### src/rtl/id_ex_reg.sv
// ID/EX pipeline register: control/data capture, stall/flush,
// load-use hazard detect and a saturating bubble counter.
package id_ex_pkg;

  typedef struct packed {
    logic [1:0] wbsel;
    logic       memrw;
    logic [3:0] alusel;
    logic       asel;
    logic       bsel;
    logic [2:0] rsel;
    logic [1:0] wsel;
    logic       regwrite;
  } ctrl_t;

  typedef struct packed {
    logic [4:0] rs1;
    logic [4:0] rs2;
    logic [4:0] rd;
  } idx_t;

  localparam logic [1:0] WB_MEM = 2'b01;

endpackage

module id_ex_reg
  import id_ex_pkg::*;
#(
  parameter int XLEN  = 32,
  parameter int CNT_W = 16
) (
  input  logic            clk,
  input  logic            rst_n,
  input  logic            stall,
  input  logic            flush,
  input  logic            in_valid,
  input  logic [1:0]      Wbsel_in,
  input  logic            MemRw_in,
  input  logic [3:0]      ALUsel_in,
  input  logic            Asel_in,
  input  logic            Bsel_in,
  input  logic [2:0]      Rsel_in,
  input  logic [1:0]      Wsel_in,
  input  logic            Regwrite_in,
  input  logic [XLEN-1:0] pc_in,
  input  logic [XLEN-1:0] rs1_data_in,
  input  logic [XLEN-1:0] rs2_data_in,
  input  logic [XLEN-1:0] imm_in,
  input  logic [4:0]      rs1_in,
  input  logic [4:0]      rs2_in,
  input  logic [4:0]      rd_in,
  input  logic [4:0]      id_rs1,
  input  logic [4:0]      id_rs2,
  output logic            valid_out,
  output logic [1:0]      Wbsel_out,
  output logic            MemRw_out,
  output logic [3:0]      ALUsel_out,
  output logic            Asel_out,
  output logic            Bsel_out,
  output logic [2:0]      Rsel_out,
  output logic [1:0]      Wsel_out,
  output logic            Regwrite_out,
  output logic [XLEN-1:0] pc_out,
  output logic [XLEN-1:0] rs1_data_out,
  output logic [XLEN-1:0] rs2_data_out,
  output logic [XLEN-1:0] imm_out,
  output logic [4:0]      rs1_out,
  output logic [4:0]      rs2_out,
  output logic [4:0]      rd_out,
  output logic            load_use_hazard,
  output logic [CNT_W-1:0] bubble_cnt
);

  typedef struct packed {
    logic [XLEN-1:0] pc;
    logic [XLEN-1:0] rs1_data;
    logic [XLEN-1:0] rs2_data;
    logic [XLEN-1:0] imm;
  } data_t;

  ctrl_t ctrl_d, ctrl_q;
  data_t data_d, data_q;
  idx_t  idx_d,  idx_q;
  logic  valid_q;
  logic  bubble_ev;
  logic  cnt_sat;

  // Non-instructions must never carry side-effecting control into EX.
  always_comb begin
    ctrl_d          = '0;
    if (in_valid) begin
      ctrl_d.wbsel    = Wbsel_in;
      ctrl_d.memrw    = MemRw_in;
      ctrl_d.alusel   = ALUsel_in;
      ctrl_d.asel     = Asel_in;
      ctrl_d.bsel     = Bsel_in;
      ctrl_d.rsel     = Rsel_in;
      ctrl_d.wsel     = Wsel_in;
      ctrl_d.regwrite = Regwrite_in;
    end
  end

  always_comb begin
    data_d.pc       = pc_in;
    data_d.rs1_data = rs1_data_in;
    data_d.rs2_data = rs2_data_in;
    data_d.imm      = imm_in;
    idx_d.rs1       = rs1_in;
    idx_d.rs2       = rs2_in;
    idx_d.rd        = rd_in;
  end

  always_ff @(posedge clk or negedge rst_n) begin
    if (!rst_n) begin
      valid_q <= 1'b0;
      ctrl_q  <= '0;
      data_q  <= '0;
      idx_q   <= '0;
    end else if (flush) begin
      valid_q <= 1'b0;
      ctrl_q  <= '0;
      data_q  <= '0;
      idx_q   <= '0;
    end else if (!stall) begin
      valid_q <= in_valid;
      ctrl_q  <= ctrl_d;
      data_q  <= data_d;
      idx_q   <= idx_d;
    end
  end

  // Flush wins over stall, so a flushed edge always counts.
  assign bubble_ev = flush | (~stall & ~in_valid);
  assign cnt_sat   = &bubble_cnt;

  always_ff @(posedge clk or negedge rst_n) begin
    if (!rst_n) begin
      bubble_cnt <= '0;
    end else if (bubble_ev && !cnt_sat) begin
      bubble_cnt <= bubble_cnt + 1'b1;
    end
  end

  assign valid_out    = valid_q;
  assign Wbsel_out    = ctrl_q.wbsel;
  assign MemRw_out    = ctrl_q.memrw;
  assign ALUsel_out   = ctrl_q.alusel;
  assign Asel_out     = ctrl_q.asel;
  assign Bsel_out     = ctrl_q.bsel;
  assign Rsel_out     = ctrl_q.rsel;
  assign Wsel_out     = ctrl_q.wsel;
  assign Regwrite_out = ctrl_q.regwrite;
  assign pc_out       = data_q.pc;
  assign rs1_data_out = data_q.rs1_data;
  assign rs2_data_out = data_q.rs2_data;
  assign imm_out      = data_q.imm;
  assign rs1_out      = idx_q.rs1;
  assign rs2_out      = idx_q.rs2;
  assign rd_out       = idx_q.rd;

  assign load_use_hazard = valid_q
                         & (ctrl_q.wbsel == WB_MEM)
                         & ctrl_q.regwrite
                         & (idx_q.rd != 5'd0)
                         & ((idx_q.rd == id_rs1)
                          | (idx_q.rd == id_rs2));

endmodule

### config.mk
export PLATFORM = ihp-sg13g2
export DESIGN_NAME = id_ex_reg
export DESIGN_NICKNAME = d
export VERILOG_FILES = /design/src/rtl/id_ex_reg.sv
export SDC_FILE = /design/constraint.sdc
export NUM_CORES = 1
export LEC_CHECK = 0
export BUFFER_PORTS_ARGS = -buffer_cell sg13g2_buf_2
export CAP_MARGIN = 10
export CORE_MARGIN = 30
export CORE_UTILIZATION = 44
export DETAILED_ROUTE_END_ITERATION = 6
export MAX_ROUTING_LAYER = Metal4
export PLACE_DENSITY = 0.78
export SLEW_MARGIN = 20
export SYNTH_ARGS = -nofsm -noshare
export SYNTH_HDL_FRONTEND = slang
export SYNTH_SLANG_ARGS = --single-unit
### constraint.sdc
create_clock -name clk -period 0.99 [get_ports clk]
set_clock_uncertainty 0.05 [all_clocks]
set_input_delay 0.099 -clock clk [delete_from_list [all_inputs] [get_ports clk]]
set_output_delay 0.099 -clock clk [all_outputs]
set_load 0.005 [all_outputs]
==> impl_results.md, run 1 <==
* Status: complete, but fails checks
* Routability cong. at 0.7734
* Well Taps at 0
* Wire per inst at 34.15 um
* Post-Place Setup Slack at -0.02571 ns
* PD cells at 898.0 nW/um2
* Initial antenna violation count at 0
* Post-Route WL at 50470 um
* Cells after Synth at 775
* LEAKAGE at 741.3 nW
* Slew margin rel. at 89.96%
* GR Overflow Total at 0
* Top FF cell, synth: dfrbpq_1
* CTS Buffer Depth at 3
* Cell Area, Placed at 18170 um2
* Antenna violation net count after detailed routing at 0
* Yosys warnings at 1
* Nets at 1638
* H-tree Lvls at 5
* Setup_tns at -0.9901 ns
* Count leader, synth: dfrbpq_1
* Hold Vio Cnt, Final at 0
* Dpl cells at 1235
* Unrepaired setup endpoints after global routing: yes
* Root Buffer Master: buf_8
* Synth area leaders: dfrbpq_1, a21oi_1, nand2b_1, nand2_1, buf_1
* Top post-synthesis cells by count: dfrbpq_1, a21oi_1, nand2_1, nand2b_1, buf_1
* TritonCTS clock tree: built
* Mux contribution to synthesized area at 0.2628%
* Crit path cell chain: xor2_1, nor3_2, nand3_1, a221oi_1, buf_2
* Clk sinks at 175
* Metal3 wire len at 18620 um
* Die Area at 56240 um2
* WL Metal2 at 27970 um
* Dominant cell type by area after synthesis: dfrbpq_1
* Setup slack after layout at -0.4272 ns
* Main combinational cell family by area after synthesis: simple AND/OR/NAND/NOR gates
* Row count at 46
* CP Capture Type: output port
* Port Buf Inserts at 348
* Crit path arrival time at 1.27 ns
* # IOs at 349
* Max-fanout violation count at 1
* Pin count of the biggest net entering global routing at 17
* Simple-gate area share of the yosys netlist at 20.12%
* Failing checks: fanout limit, setup timing
* Vias/cell at 5.887
* Worst Hold Class: in -> reg
* Slowest-stage cell, CP: a221oi_1
* Crit path to: load_use_hazard
* Area delta synth->final at 64.54%
* Non-filler cells, final at 1478
* Synth unique cells at 29
* VDD IR max at 13.31 mV
* Mapped Nets at 948
* DR pass1 iterations at 5
* Top-area cell type share of the netlist area at 62.08%
* Num CTS Buffers at 49
* Global-route wire length before repair at 70410 um
* Starting DRC count in detailed routing at 523
* Max-slew violation count at 0
* Core area at 30710 um2
* Share of layout cells above drive strength 1 at 33.22%
* Final setup fails at 16
* Final instance area at 22720 um2
* Crit Path Max Fanout at 3
* # DRC at 0
* Crit path time final at 1.417 ns
* Metal4 routed WL at 3882 um
* Worst r2r src: bubble_cnt[6]$_DFFE_PN0P_
* Vias in the first global route at 8505
* Hpwl dp at 32930 um
* Worst R2R End: bubble_cnt[3]$_DFFE_PN0P_
* CP required at 0.84 ns
* Final period util at 143.2%
* Max cap viols at 0
* Flops & latches, synth at 175
* Total Routing Usage GR at 15.88%
* Worst R2R Path Depth at 5
* Least-Margin Pin Slew at 0.2518 ns
* R2r setup slk at -0.09 ns
* Clock Latency Late Sink at 0.37 ns
* Die height at 237.2 um
* Fmax at 705.6 MHz
* Die W at 237.2 um
* CP Launch Type: flop
* CP peak stage delay at 0.22 ns
* Worst-path clk slew at 0.03 ns
* Register area share after synthesis at 62.08%
* Syn Area/Cell at 17.82 um2
* Starting Density at 44.96%
* N_diodes at 0
* XOR/XNOR Fraction of Synth Area at 1.787%
* Compound-cell area share of the yosys netlist at 11.60%
* Worst setup startpoint: rd_out[2]$_DFFE_PN0P_
* Cell area after synthesis at 13810 um2
* CP Class: reg -> out
* Vias at 8701
==> where the power goes <==
| group | internal (W) | switching, W |
|---|---|---|
| sequential | 0.0103 | 0.000215 |
| clock | 0.00484 | 0.00236 |
| combinational | 0.00146 | 0.00127 |
| total | 0.0166 | 0.00385 |
==> metrics by stage <==
| step | utilization [%] | power [W] | hold WS, ns |
|---|---|---|---|
| floorplan | - | 0.01131 | 0.1460 |
| global placement | 59.14 | 0.01249 | 0.2245 |
| detailed placement | 59.14 | 0.01255 | 0.2300 |
| CTS | 73.29 | 0.02010 | 0.002427 |
| global route | 73.98 | 0.02099 | 0.01054 |
| finish | 73.98 | 0.02040 | 0.01250 |
==> critical path: cells and delay by family, from the launching register on <==
family	cells	cell delay [ns]
simple gates	2	0.22
compound gates	1	0.22
flops	1	0.20
buf+inv	1	0.15
xor+xnor	1	0.11
==> layer usage <==
layer	part of all wire (%)	GRT usage [%]
Metal3	37	14.67
Metal2	55	31.95
Metal5	0	-
Metal4	7.7	1.346
==> layout make-up <==
class	count	area (um2)
Clock inverter	15	81.65
Inverter	22	119.8
Sequential cell	175	8589
Fill cell	1186	7992
Clock buffer	49	1504
Multi-Input combinational cell	523	4788
Timing Repair Buffer	694	7639
==> worst min-delay path by stage <==
stage	startpoint	endpoint	cells after the start
floorplan	rst_n	ALUsel_out[0]$_DFFE_PN0P_	0
global route	flush	pc_out[18]$_DFFE_PN0P_	3
CTS	flush	pc_out[14]$_DFFE_PN0P_	3
finish	flush	rs1_data_out[19]$_DFFE_PN0P_	3
global placement	ALUsel_in[1]	ALUsel_out[1]$_DFFE_PN0P_	3
detailed placement	Bsel_in	Bsel_out$_DFFE_PN0P_	3
==> cell families after synthesis <==
group | after synthesis
AND/OR/NAND/NOR | 332
multiplexers | 2
flip-flops | 175
buffers and inverters | 77
AO/OA/AOI/OAI | 172
XOR/XNOR | 17
==> cells in the final DEF, fill, tap and decap left out, drive strengths merged <==
master / count
nor2b: 1
a21oi: 153
nor4: 6
nand2: 150
and4: 1
dlygate4sd3: 164
dfrbpq: 175
and2: 5
xnor2: 5
nand4: 4
inv: 37
and3: 1
a22oi: 15
xor2: 12
or2: 2
mux2: 2
nor3: 6
a221oi: 1
o21ai: 2
nand2b: 143
nor2: 4
a21o: 1
buf: 579
nand3: 9
==> repair_timing <==
item,4_1_cts,5_1_grt
pin swaps,10,27
setup buffers,5,11
endpoints found under the hold margin,160,0
gates resized for setup,9,25
setup endpoints to repair,9,28
hold buffers,165,0
==> sequential cells by signal (all words and copies together) (netlist names), 3 cells and up <==
name          cells
rd_out            5
rs1_out           5
rs2_out           5
imm_out          32
rs2_data_out     32
ALUsel_out        4
bubble_cnt       16
rs1_data_out     32
Rsel_out          3
pc_out           32
Power figures use the tool's default switching activity.
==> inputs of run 2 (changes only) <==
ABC_AREA = 1   (was unset)
==> impl_results.md, run 2 <==
* Status: complete, but fails checks (unchanged)
* Failing checks: fanout limit, setup timing (unchanged)
* Top post-synthesis cells by count: nand2_1, dfrbpq_1, inv_1, o21ai_1, nand3_1 (was dfrbpq_1, a21oi_1, nand2_1, nand2b_1, buf_1)
* Worst R2R Path Depth at 13 (was 5)
* Count leader, synth: nand2_1 (was dfrbpq_1)
* CP Class: reg -> reg (was reg -> out)
* CP Capture Type: flop (was output port)
* Metal3 wire len at 21050 um (was 18620 um)
* Max cap viols at 0 (unchanged)
* LEAKAGE at 756.5 nW (was 741.3 nW)
* Synth unique cells at 22 (was 29)
* Register area share after synthesis at 63.83% (was 62.08%)
* # DRC at 0 (unchanged)
* Worst R2R End: bubble_cnt[7]$_DFFE_PN0P_ (was bubble_cnt[3]$_DFFE_PN0P_)
* Switching power at 0.003662 W (was 0.003845 W)
* Clock power share at 36.8% (was 35.3%)
* Most frequent cells in the layout: buf_2, inv_1, nand2_1 (was buf_2, dfrbpq_1, dlygate4sd3_1)
* Unrepaired setup endpoints after global routing: yes (unchanged)
* DR pass1 iterations at 4 (was 5)
* Fmax at 597.9 MHz (was 705.6 MHz)
* Vias/cell at 5.796 (was 5.887)
* Global-route wire length before repair at 72040 um (was 70410 um)
* Vias at 8653 (was 8701)
* Metal4 routed WL at 3764 um (was 3882 um)
* CP required at 1.18 ns (was 0.84 ns)
* Share of layout cells above drive strength 1 at 33.49% (was 33.22%)
* Critical path buffer and inverter count at 3 (was 1)
* Worst setup startpoint: bubble_cnt[0]$_DFFE_PN0P_ (was rd_out[2]$_DFFE_PN0P_)
* Crit path time final at 1.672 ns (was 1.417 ns)
* Dominant cell type by area after synthesis: dfrbpq_1 (unchanged)
* Worst r2r src: bubble_cnt[0]$_DFFE_PN0P_ (was bubble_cnt[6]$_DFFE_PN0P_)
* Share of power burned in registers at 52.0% (was 51.3%)
* Post-Route WL at 51110 um (was 50470 um)
* Most common cell after layout, fill and taps aside: buf_2 (unchanged)
* Cell Area, Placed at 17830 um2 (was 18170 um2)
* CP peak stage delay at 0.19 ns (was 0.22 ns)
* H-tree Lvls at 5 (unchanged)
* Root Buffer Master: buf_8 (unchanged)
* Row count at 46 (unchanged)
* TritonCTS clock tree: built (unchanged)
* N_diodes at 0 (unchanged)
* Top FF cell, synth: dfrbpq_1 (unchanged)
* Synth area leaders: dfrbpq_1, o21ai_1, nand2_1, inv_1, nand3_1 (was dfrbpq_1, a21oi_1, nand2b_1, nand2_1, buf_1)
* Well Taps at 0 (unchanged)
* Wire per inst at 34.23 um (was 34.15 um)
* Post-Place Setup Slack at -0.5508 ns (was -0.02571 ns)
* Starting DRC count in detailed routing at 700 (was 523)
* Antenna violation net count after detailed routing at 0 (unchanged)
* Initial antenna violation count at 0 (unchanged)
* Max-fanout violation count at 1 (unchanged)
* Die W at 234.7 um (was 237.2 um)
* Worst Hold Class: in -> reg (unchanged)
* Crit path cell chain: nand2_2, nor3_2, nand4_1, buf_2, nor3_2, nand4_1, buf_4, nor2_2, nand3_1, nand2_2, buf_8, nand3_1, nand2_1 (was xor2_1, nor3_2, nand3_1, a221oi_1, buf_2)
* Top Family by Delay on Critical Path: simple AND/OR/NAND/NOR gates (unchanged)
* Final period util at 168.9% (was 143.2%)
* Final Util at 73.67% (was 73.98%)
* Port Buf Inserts at 348 (unchanged)
* Vias in the first global route at 8622 (was 8505)
* Nets at 1653 (was 1638)
* Num CTS Buffers at 49 (unchanged)
* # IOs at 349 (unchanged)
* Clk sinks at 175 (unchanged)
* Pint at 0.01614 W (was 0.01656 W)
* PD cells at 887.1 nW/um2 (was 898.0 nW/um2)
* Routability cong. at 0.7847 (was 0.7734)
* WL Metal2 at 26290 um (was 27970 um)
* Cells after Synth at 803 (was 775)
* Clock Latency Late Sink at 0.37 ns (about the same)
* Cell area after synthesis at 13430 um2 (was 13810 um2)
* Least-Margin Pin Slew at 0.2240 ns (was 0.2518 ns)
* Die height at 234.7 um (was 237.2 um)
* Area delta synth->final at 66.18% (was 64.54%)
* Crit path to: bubble_cnt[7]$_DFFE_PN0P_ (was load_use_hazard)
* Critical Path Stages at 13 (was 5)
* Mapped Nets at 976 (was 948)
* Syn Area/Cell at 16.73 um2 (was 17.82 um2)
* Crit path arrival time at 1.87 ns (was 1.27 ns)
* Yosys warnings at 1 (unchanged)
* VDD IR max at 30.98 mV (was 13.31 mV)
* Total Routing Usage GR at 16.43% (was 15.88%)
* # fillers at 1129 (was 1186)
* Pin count of the biggest net entering global routing at 17 (unchanged)
* Worst-path clk slew at 0.03 ns (about the same)
* Hpwl dp at 32390 um (was 32930 um)
* Crit Path Max Fanout at 8 (was 3)
* Switch share at 18.49% (was 18.85%)
* Slowest-stage cell, CP: dfrbpq_2 (was a221oi_1)
* Max-slew violation count at 0 (unchanged)
* Top-area cell type share of the netlist area at 63.83% (was 62.08%)
* Core area at 30300 um2 (was 30710 um2)
* CTS Buffer Depth at 3 (unchanged)
* Logic gate share of total power at 11.2% (was 13.4%)
* R2r setup slk at -0.68 ns (was -0.09 ns)
* Setup_tns at -10.64 ns (was -0.9901 ns)
* GR Overflow Total at 0 (unchanged)
* Slew margin rel. at 91.06% (was 89.96%)
* Die Area at 55090 um2 (was 56240 um2)
* Flops & latches, synth at 175 (unchanged)
* Final instance area at 22320 um2 (was 22720 um2)
* Hold Vio Cnt, Final at 0 (unchanged)
* Starting Density at 44.33% (was 44.96%)
* Final setup fails at 17 (was 16)
* Setup slack after layout at -0.6824 ns (was -0.4272 ns)
* CP Launch Type: flop (unchanged)
run 2: cell types whose count changed after synthesis, moves of 5 or more:
cell,before,now
and2_1,5,0
nand2b_1,143,1
buf_1,45,34
nand2_1,149,177
inv_1,22,169
nor4_1,6,1
a22oi_1,15,0
o21ai_1,2,162
a21oi_1,152,4
nand3_1,9,35
run 2: cell type report:
type,count,area (um2),share of cell area [%]
multi-input cells,419,3647,16.34
inverters,170,927.2,4.154
clock inverters,15,81.65,0.3658
repair buffers,665,7577,33.95
flip-flops and latches,175,8584,38.46
clock buffers,49,1504,6.739
run 2: tightest hold or removal path: stages:
cell,delay (ns)
buf_2,0.06
nor2_1,0.05
buf_4,0.12
nand2_1,0.05
o21ai_1,0.04
run 2: repair_timing:
item	4_1_cts	5_1_grt
hold endpoints to repair	159	0
pin swaps	2	16
hold buffers	163	0
resized for setup	4	22
setup endpoints to repair	17	24
setup buffers	11	9
run 2: worst min path at each step:
stage,from,endpoint,slack [ns],cells after the start
3_5_place_dp,imm_in[1],imm_out[1]$_DFFE_PN0P_,0.22,3
3_3_place_gp,imm_in[14],imm_out[14]$_DFFE_PN0P_,0.21,3
4_1_cts,stall,pc_out[20]$_DFFE_PN0P_,0.005,5
6_report,stall,imm_out[27]$_DFFE_PN0P_,0.04,5
2_1_floorplan,rst_n,ALUsel_out[0]$_DFFE_PN0P_,0.15,0
5_1_grt,rst_n,pc_out[15]$_DFFE_PN0P_,0.04,3
run 2: power groups by stage:
stage                     logic [W]  registers, W  clock network [W]
after floorplan            0.000474        0.0104                  0
after global placement      0.00160        0.0103                  0
after detailed placement    0.00163        0.0103                  0
after CTS                   0.00205        0.0103            0.00722
after global routing        0.00238        0.0103            0.00764
final                       0.00222        0.0103            0.00729
run 2: routing by layer:
layer   GRT usage [%]  share of wire [%]  vias to the layer above
Metal3          17.10                 41                      450
Metal2          30.34                 51                     4219
Metal5              -                  0                        -
Metal1              -                  -                     3984
Metal4          1.651                7.4                        0
run 2: cell families (layout without fill, tap and decap cells):
kind of cell | after synthesis | after routing | share of synthesized area (%)
simple gates | 236 | 236 | 13.75
xor+xnor | 17 | 17 | 1.837
compound gates | 166 | 166 | 11.21
flops | 175 | 175 | 63.83
buf+inv | 209 | 899 | 9.375
run 2: metrics by stage:
step / instances / total power, W / hold slack (ns)
2_1_floorplan: 803 / 0.01084 / 0.1460
3_3_place_gp: 1247 / 0.01192 / 0.2136
3_5_place_dp: 1250 / 0.01196 / 0.2164
4_1_cts: 1487 / 0.01953 / 0.004879
5_1_grt: 1493 / 0.02034 / 0.03538
6_report: 1493 / 0.01980 / 0.03686
==> inputs of run 3 (changes only) <==
CORE_MARGIN = unset   (was 30)
==> impl_results.md, run 3 (same netlist as run 2, synthesis figures left out) <==
* Total Routing Usage GR at 18.37% (was 16.43%)
* CTS Buffer Depth at 3 (unchanged)
* Pint at 0.01610 W (was 0.01614 W)
* Num CTS Buffers at 49 (unchanged)
* Unrepaired setup endpoints after global routing: yes (unchanged)
* Clk sinks at 175 (unchanged)
* Cell Area, Placed at 17860 um2 (was 17830 um2)
* Max-slew violation count at 0 (unchanged)
* Well Taps at 0 (unchanged)
* Post-Place Setup Slack at -0.5191 ns (was -0.5508 ns)
* Die Area at 43980 um2 (was 55090 um2)
* VDD IR max at 14.43 mV (was 30.98 mV)
* GR Overflow Total at 0 (unchanged)
* Initial antenna violation count at 0 (unchanged)
* Worst Hold Class: in -> reg (unchanged)
* Failing checks: fanout limit, setup timing (unchanged)
* Status: complete, but fails checks (unchanged)
* Least-Margin Pin Slew at 0.2219 ns (was 0.2240 ns)
* Area delta synth->final at 65.37% (was 66.18%)
* LEAKAGE at 720.2 nW (was 756.5 nW)
* Nets at 1654 (was 1653)
* Fmax at 660.5 MHz (was 597.9 MHz)
* # IOs at 349 (unchanged)
* # DRC at 0 (unchanged)
* Max cap viols at 0 (unchanged)
* N_diodes at 0 (unchanged)
* Vias at 8498 (was 8653)
* Starting DRC count in detailed routing at 653 (was 700)
* Row count at 45 (was 46)
* Setup_tns at -8.458 ns (was -10.64 ns)
* Hold Vio Cnt, Final at 0 (unchanged)
* Hpwl dp at 27900 um (was 32390 um)
* TritonCTS clock tree: built (unchanged)
* Core area at 29640 um2 (was 30300 um2)
* Metal3 wire len at 17770 um (was 21050 um)
* Wire per inst at 29.97 um (was 34.23 um)
* Final setup fails at 17 (unchanged)
* Crit Path Max Fanout at 8 (unchanged)
* Share of layout cells above drive strength 1 at 32.53% (was 33.49%)
* Global-route wire length before repair at 66280 um (was 72040 um)
* Clock Latency Late Sink at 0.37 ns (about the same)
* Worst-path clk slew at 0.03 ns (about the same)
* Routability cong. at 0.7796 (was 0.7847)
* Crit path time final at 1.514 ns (was 1.672 ns)
* Area occupied by multi-input gates at 3634 um2 (was 3647 um2)
* Setup slack after layout at -0.5241 ns (was -0.6824 ns)
* Final instance area at 22210 um2 (was 22320 um2)
* Most common cell after layout, fill and taps aside: buf_2 (unchanged)
* H-tree Lvls at 5 (unchanged)
* FF+latch area at 8584 um2 (unchanged)
* Switching power at 0.003493 W (was 0.003662 W)
* Post-Route WL at 44780 um (was 51110 um)
* Most frequent cells in the layout: buf_2, inv_1, nand2_1 (unchanged)
* Metal4 routed WL at 3409 um (was 3764 um)
* Logic gate share of total power at 10.8% (was 11.2%)
* Dpl cells at 1258 (was 1250)
* CP Capture Type: flop (unchanged)
* Port Buf Inserts at 348 (unchanged)
* Crit path arrival time at 1.72 ns (was 1.87 ns)
* Final period util at 152.9% (was 168.9%)
* Pin count of the biggest net entering global routing at 17 (unchanged)
* Clock power share at 36.7% (was 36.8%)
* Slew margin rel. at 91.15% (was 91.06%)
* DR pass1 iterations at 6 (was 4)
* Share of power burned in registers at 52.5% (was 52.0%)
* CP Class: reg -> reg (unchanged)
* Switch share at 17.83% (was 18.49%)
* Max-fanout violation count at 1 (unchanged)
* WL Metal2 at 23600 um (was 26290 um)
* CP required at 1.19 ns (was 1.18 ns)
* Root Buffer Master: buf_8 (unchanged)
* Die W at 209.7 um (was 234.7 um)
* Non-filler cells, final at 1494 (was 1493)
* Power, Total at 0.01959 W (was 0.01980 W)
* Antenna violation net count after detailed routing at 0 (unchanged)
* Vias/cell at 5.688 (was 5.796)
* Die height at 209.7 um (was 234.7 um)
* Vias in the first global route at 8547 (was 8622)
* CP Launch Type: flop (unchanged)
* Starting Density at 45.32% (was 44.33%)
* # fillers at 1073 (was 1129)
* PD cells at 882.0 nW/um2 (was 887.1 nW/um2)
## run 3: cell count changes in the layout (fill, tap and decap cells not counted), sizes merged
cell / delta
dlygate4sd3: -1
buf: +2
## run 3: power groups by stage
| stage | sequential (W) | clock, W | combinational (W) |
|---|---|---|---|
| 2_1_floorplan | 0.0104 | 0 | 0.000474 |
| 3_3_place_gp | 0.0103 | 0 | 0.00155 |
| 3_5_place_dp | 0.0103 | 0 | 0.00157 |
| 4_1_cts | 0.0103 | 0.00719 | 0.00199 |
| 5_1_grt | 0.0103 | 0.00756 | 0.00226 |
| 6_report | 0.0103 | 0.00720 | 0.00211 |
## run 3: critical path, cell delays in order, from the launching register on
cell	delay (ns)
dfrbpq_2	0.19
nand2_2	0.07
nor3_2	0.09
nand4_1	0.16
nor3_2	0.12
nand4_1	0.11
buf_2	0.11
nor2_2	0.07
nand3_1	0.11
nand2_2	0.09
buf_8	0.10
nand3_1	0.07
nand2_1	0.05
## run 3: final timing paths
kind	from	to	slack, ns	cells past startpoint
max in group asynchronous	rst_n	rs1_out[0]$_DFFE_PN0P_	0.21	5
setup reg to reg	bubble_cnt[0]$_DFFE_PN0P_	bubble_cnt[5]$_DFFE_PN0P_	-0.52	12
min in group asynchronous	rst_n	rd_out[0]$_DFFE_PN0P_	0.35	3
setup / recovery	bubble_cnt[0]$_DFFE_PN0P_	bubble_cnt[5]$_DFFE_PN0P_	-0.52	12
hold / removal	stall	rs2_data_out[31]$_DFFE_PN0P_	0.05	5
hold reg to reg	ALUsel_out[2]$_DFFE_PN0P_	ALUsel_out[2]$_DFFE_PN0P_	0.24	2
## run 3: metrics by stage
stage / hold WS [ns] / util (%)
6_report: 0.05097 / 74.94
2_1_floorplan: 0.1460 / -
3_5_place_dp: 0.2154 / 60.28
4_1_cts: 0.01385 / 74.82
3_3_place_gp: 0.2138 / 60.25
5_1_grt: 0.04280 / 74.94
## run 3: layout make-up
class                           count  area share, %
Clock buffer                       49          6.772
Clock inverter                     15         0.3676
Timing Repair Buffer              666          33.68
Inverter                          170          4.174
Sequential cell                   175          38.65
Multi-Input combinational cell    419          16.36
## run 3: routing by layer
metal   GRT usage, %  share of wire, %
Metal2         34.91                53
Metal3         18.35                40
Metal4         1.831               7.6
Metal5             -                 0
## run 3: timing repair
item	4_1_cts	5_1_grt
pin swaps	12	9
setup endpoints to repair	17	22
hold endpoints to repair	164	0
hold buffers	161	0
gates resized for setup	8	5
setup buffers	9	5
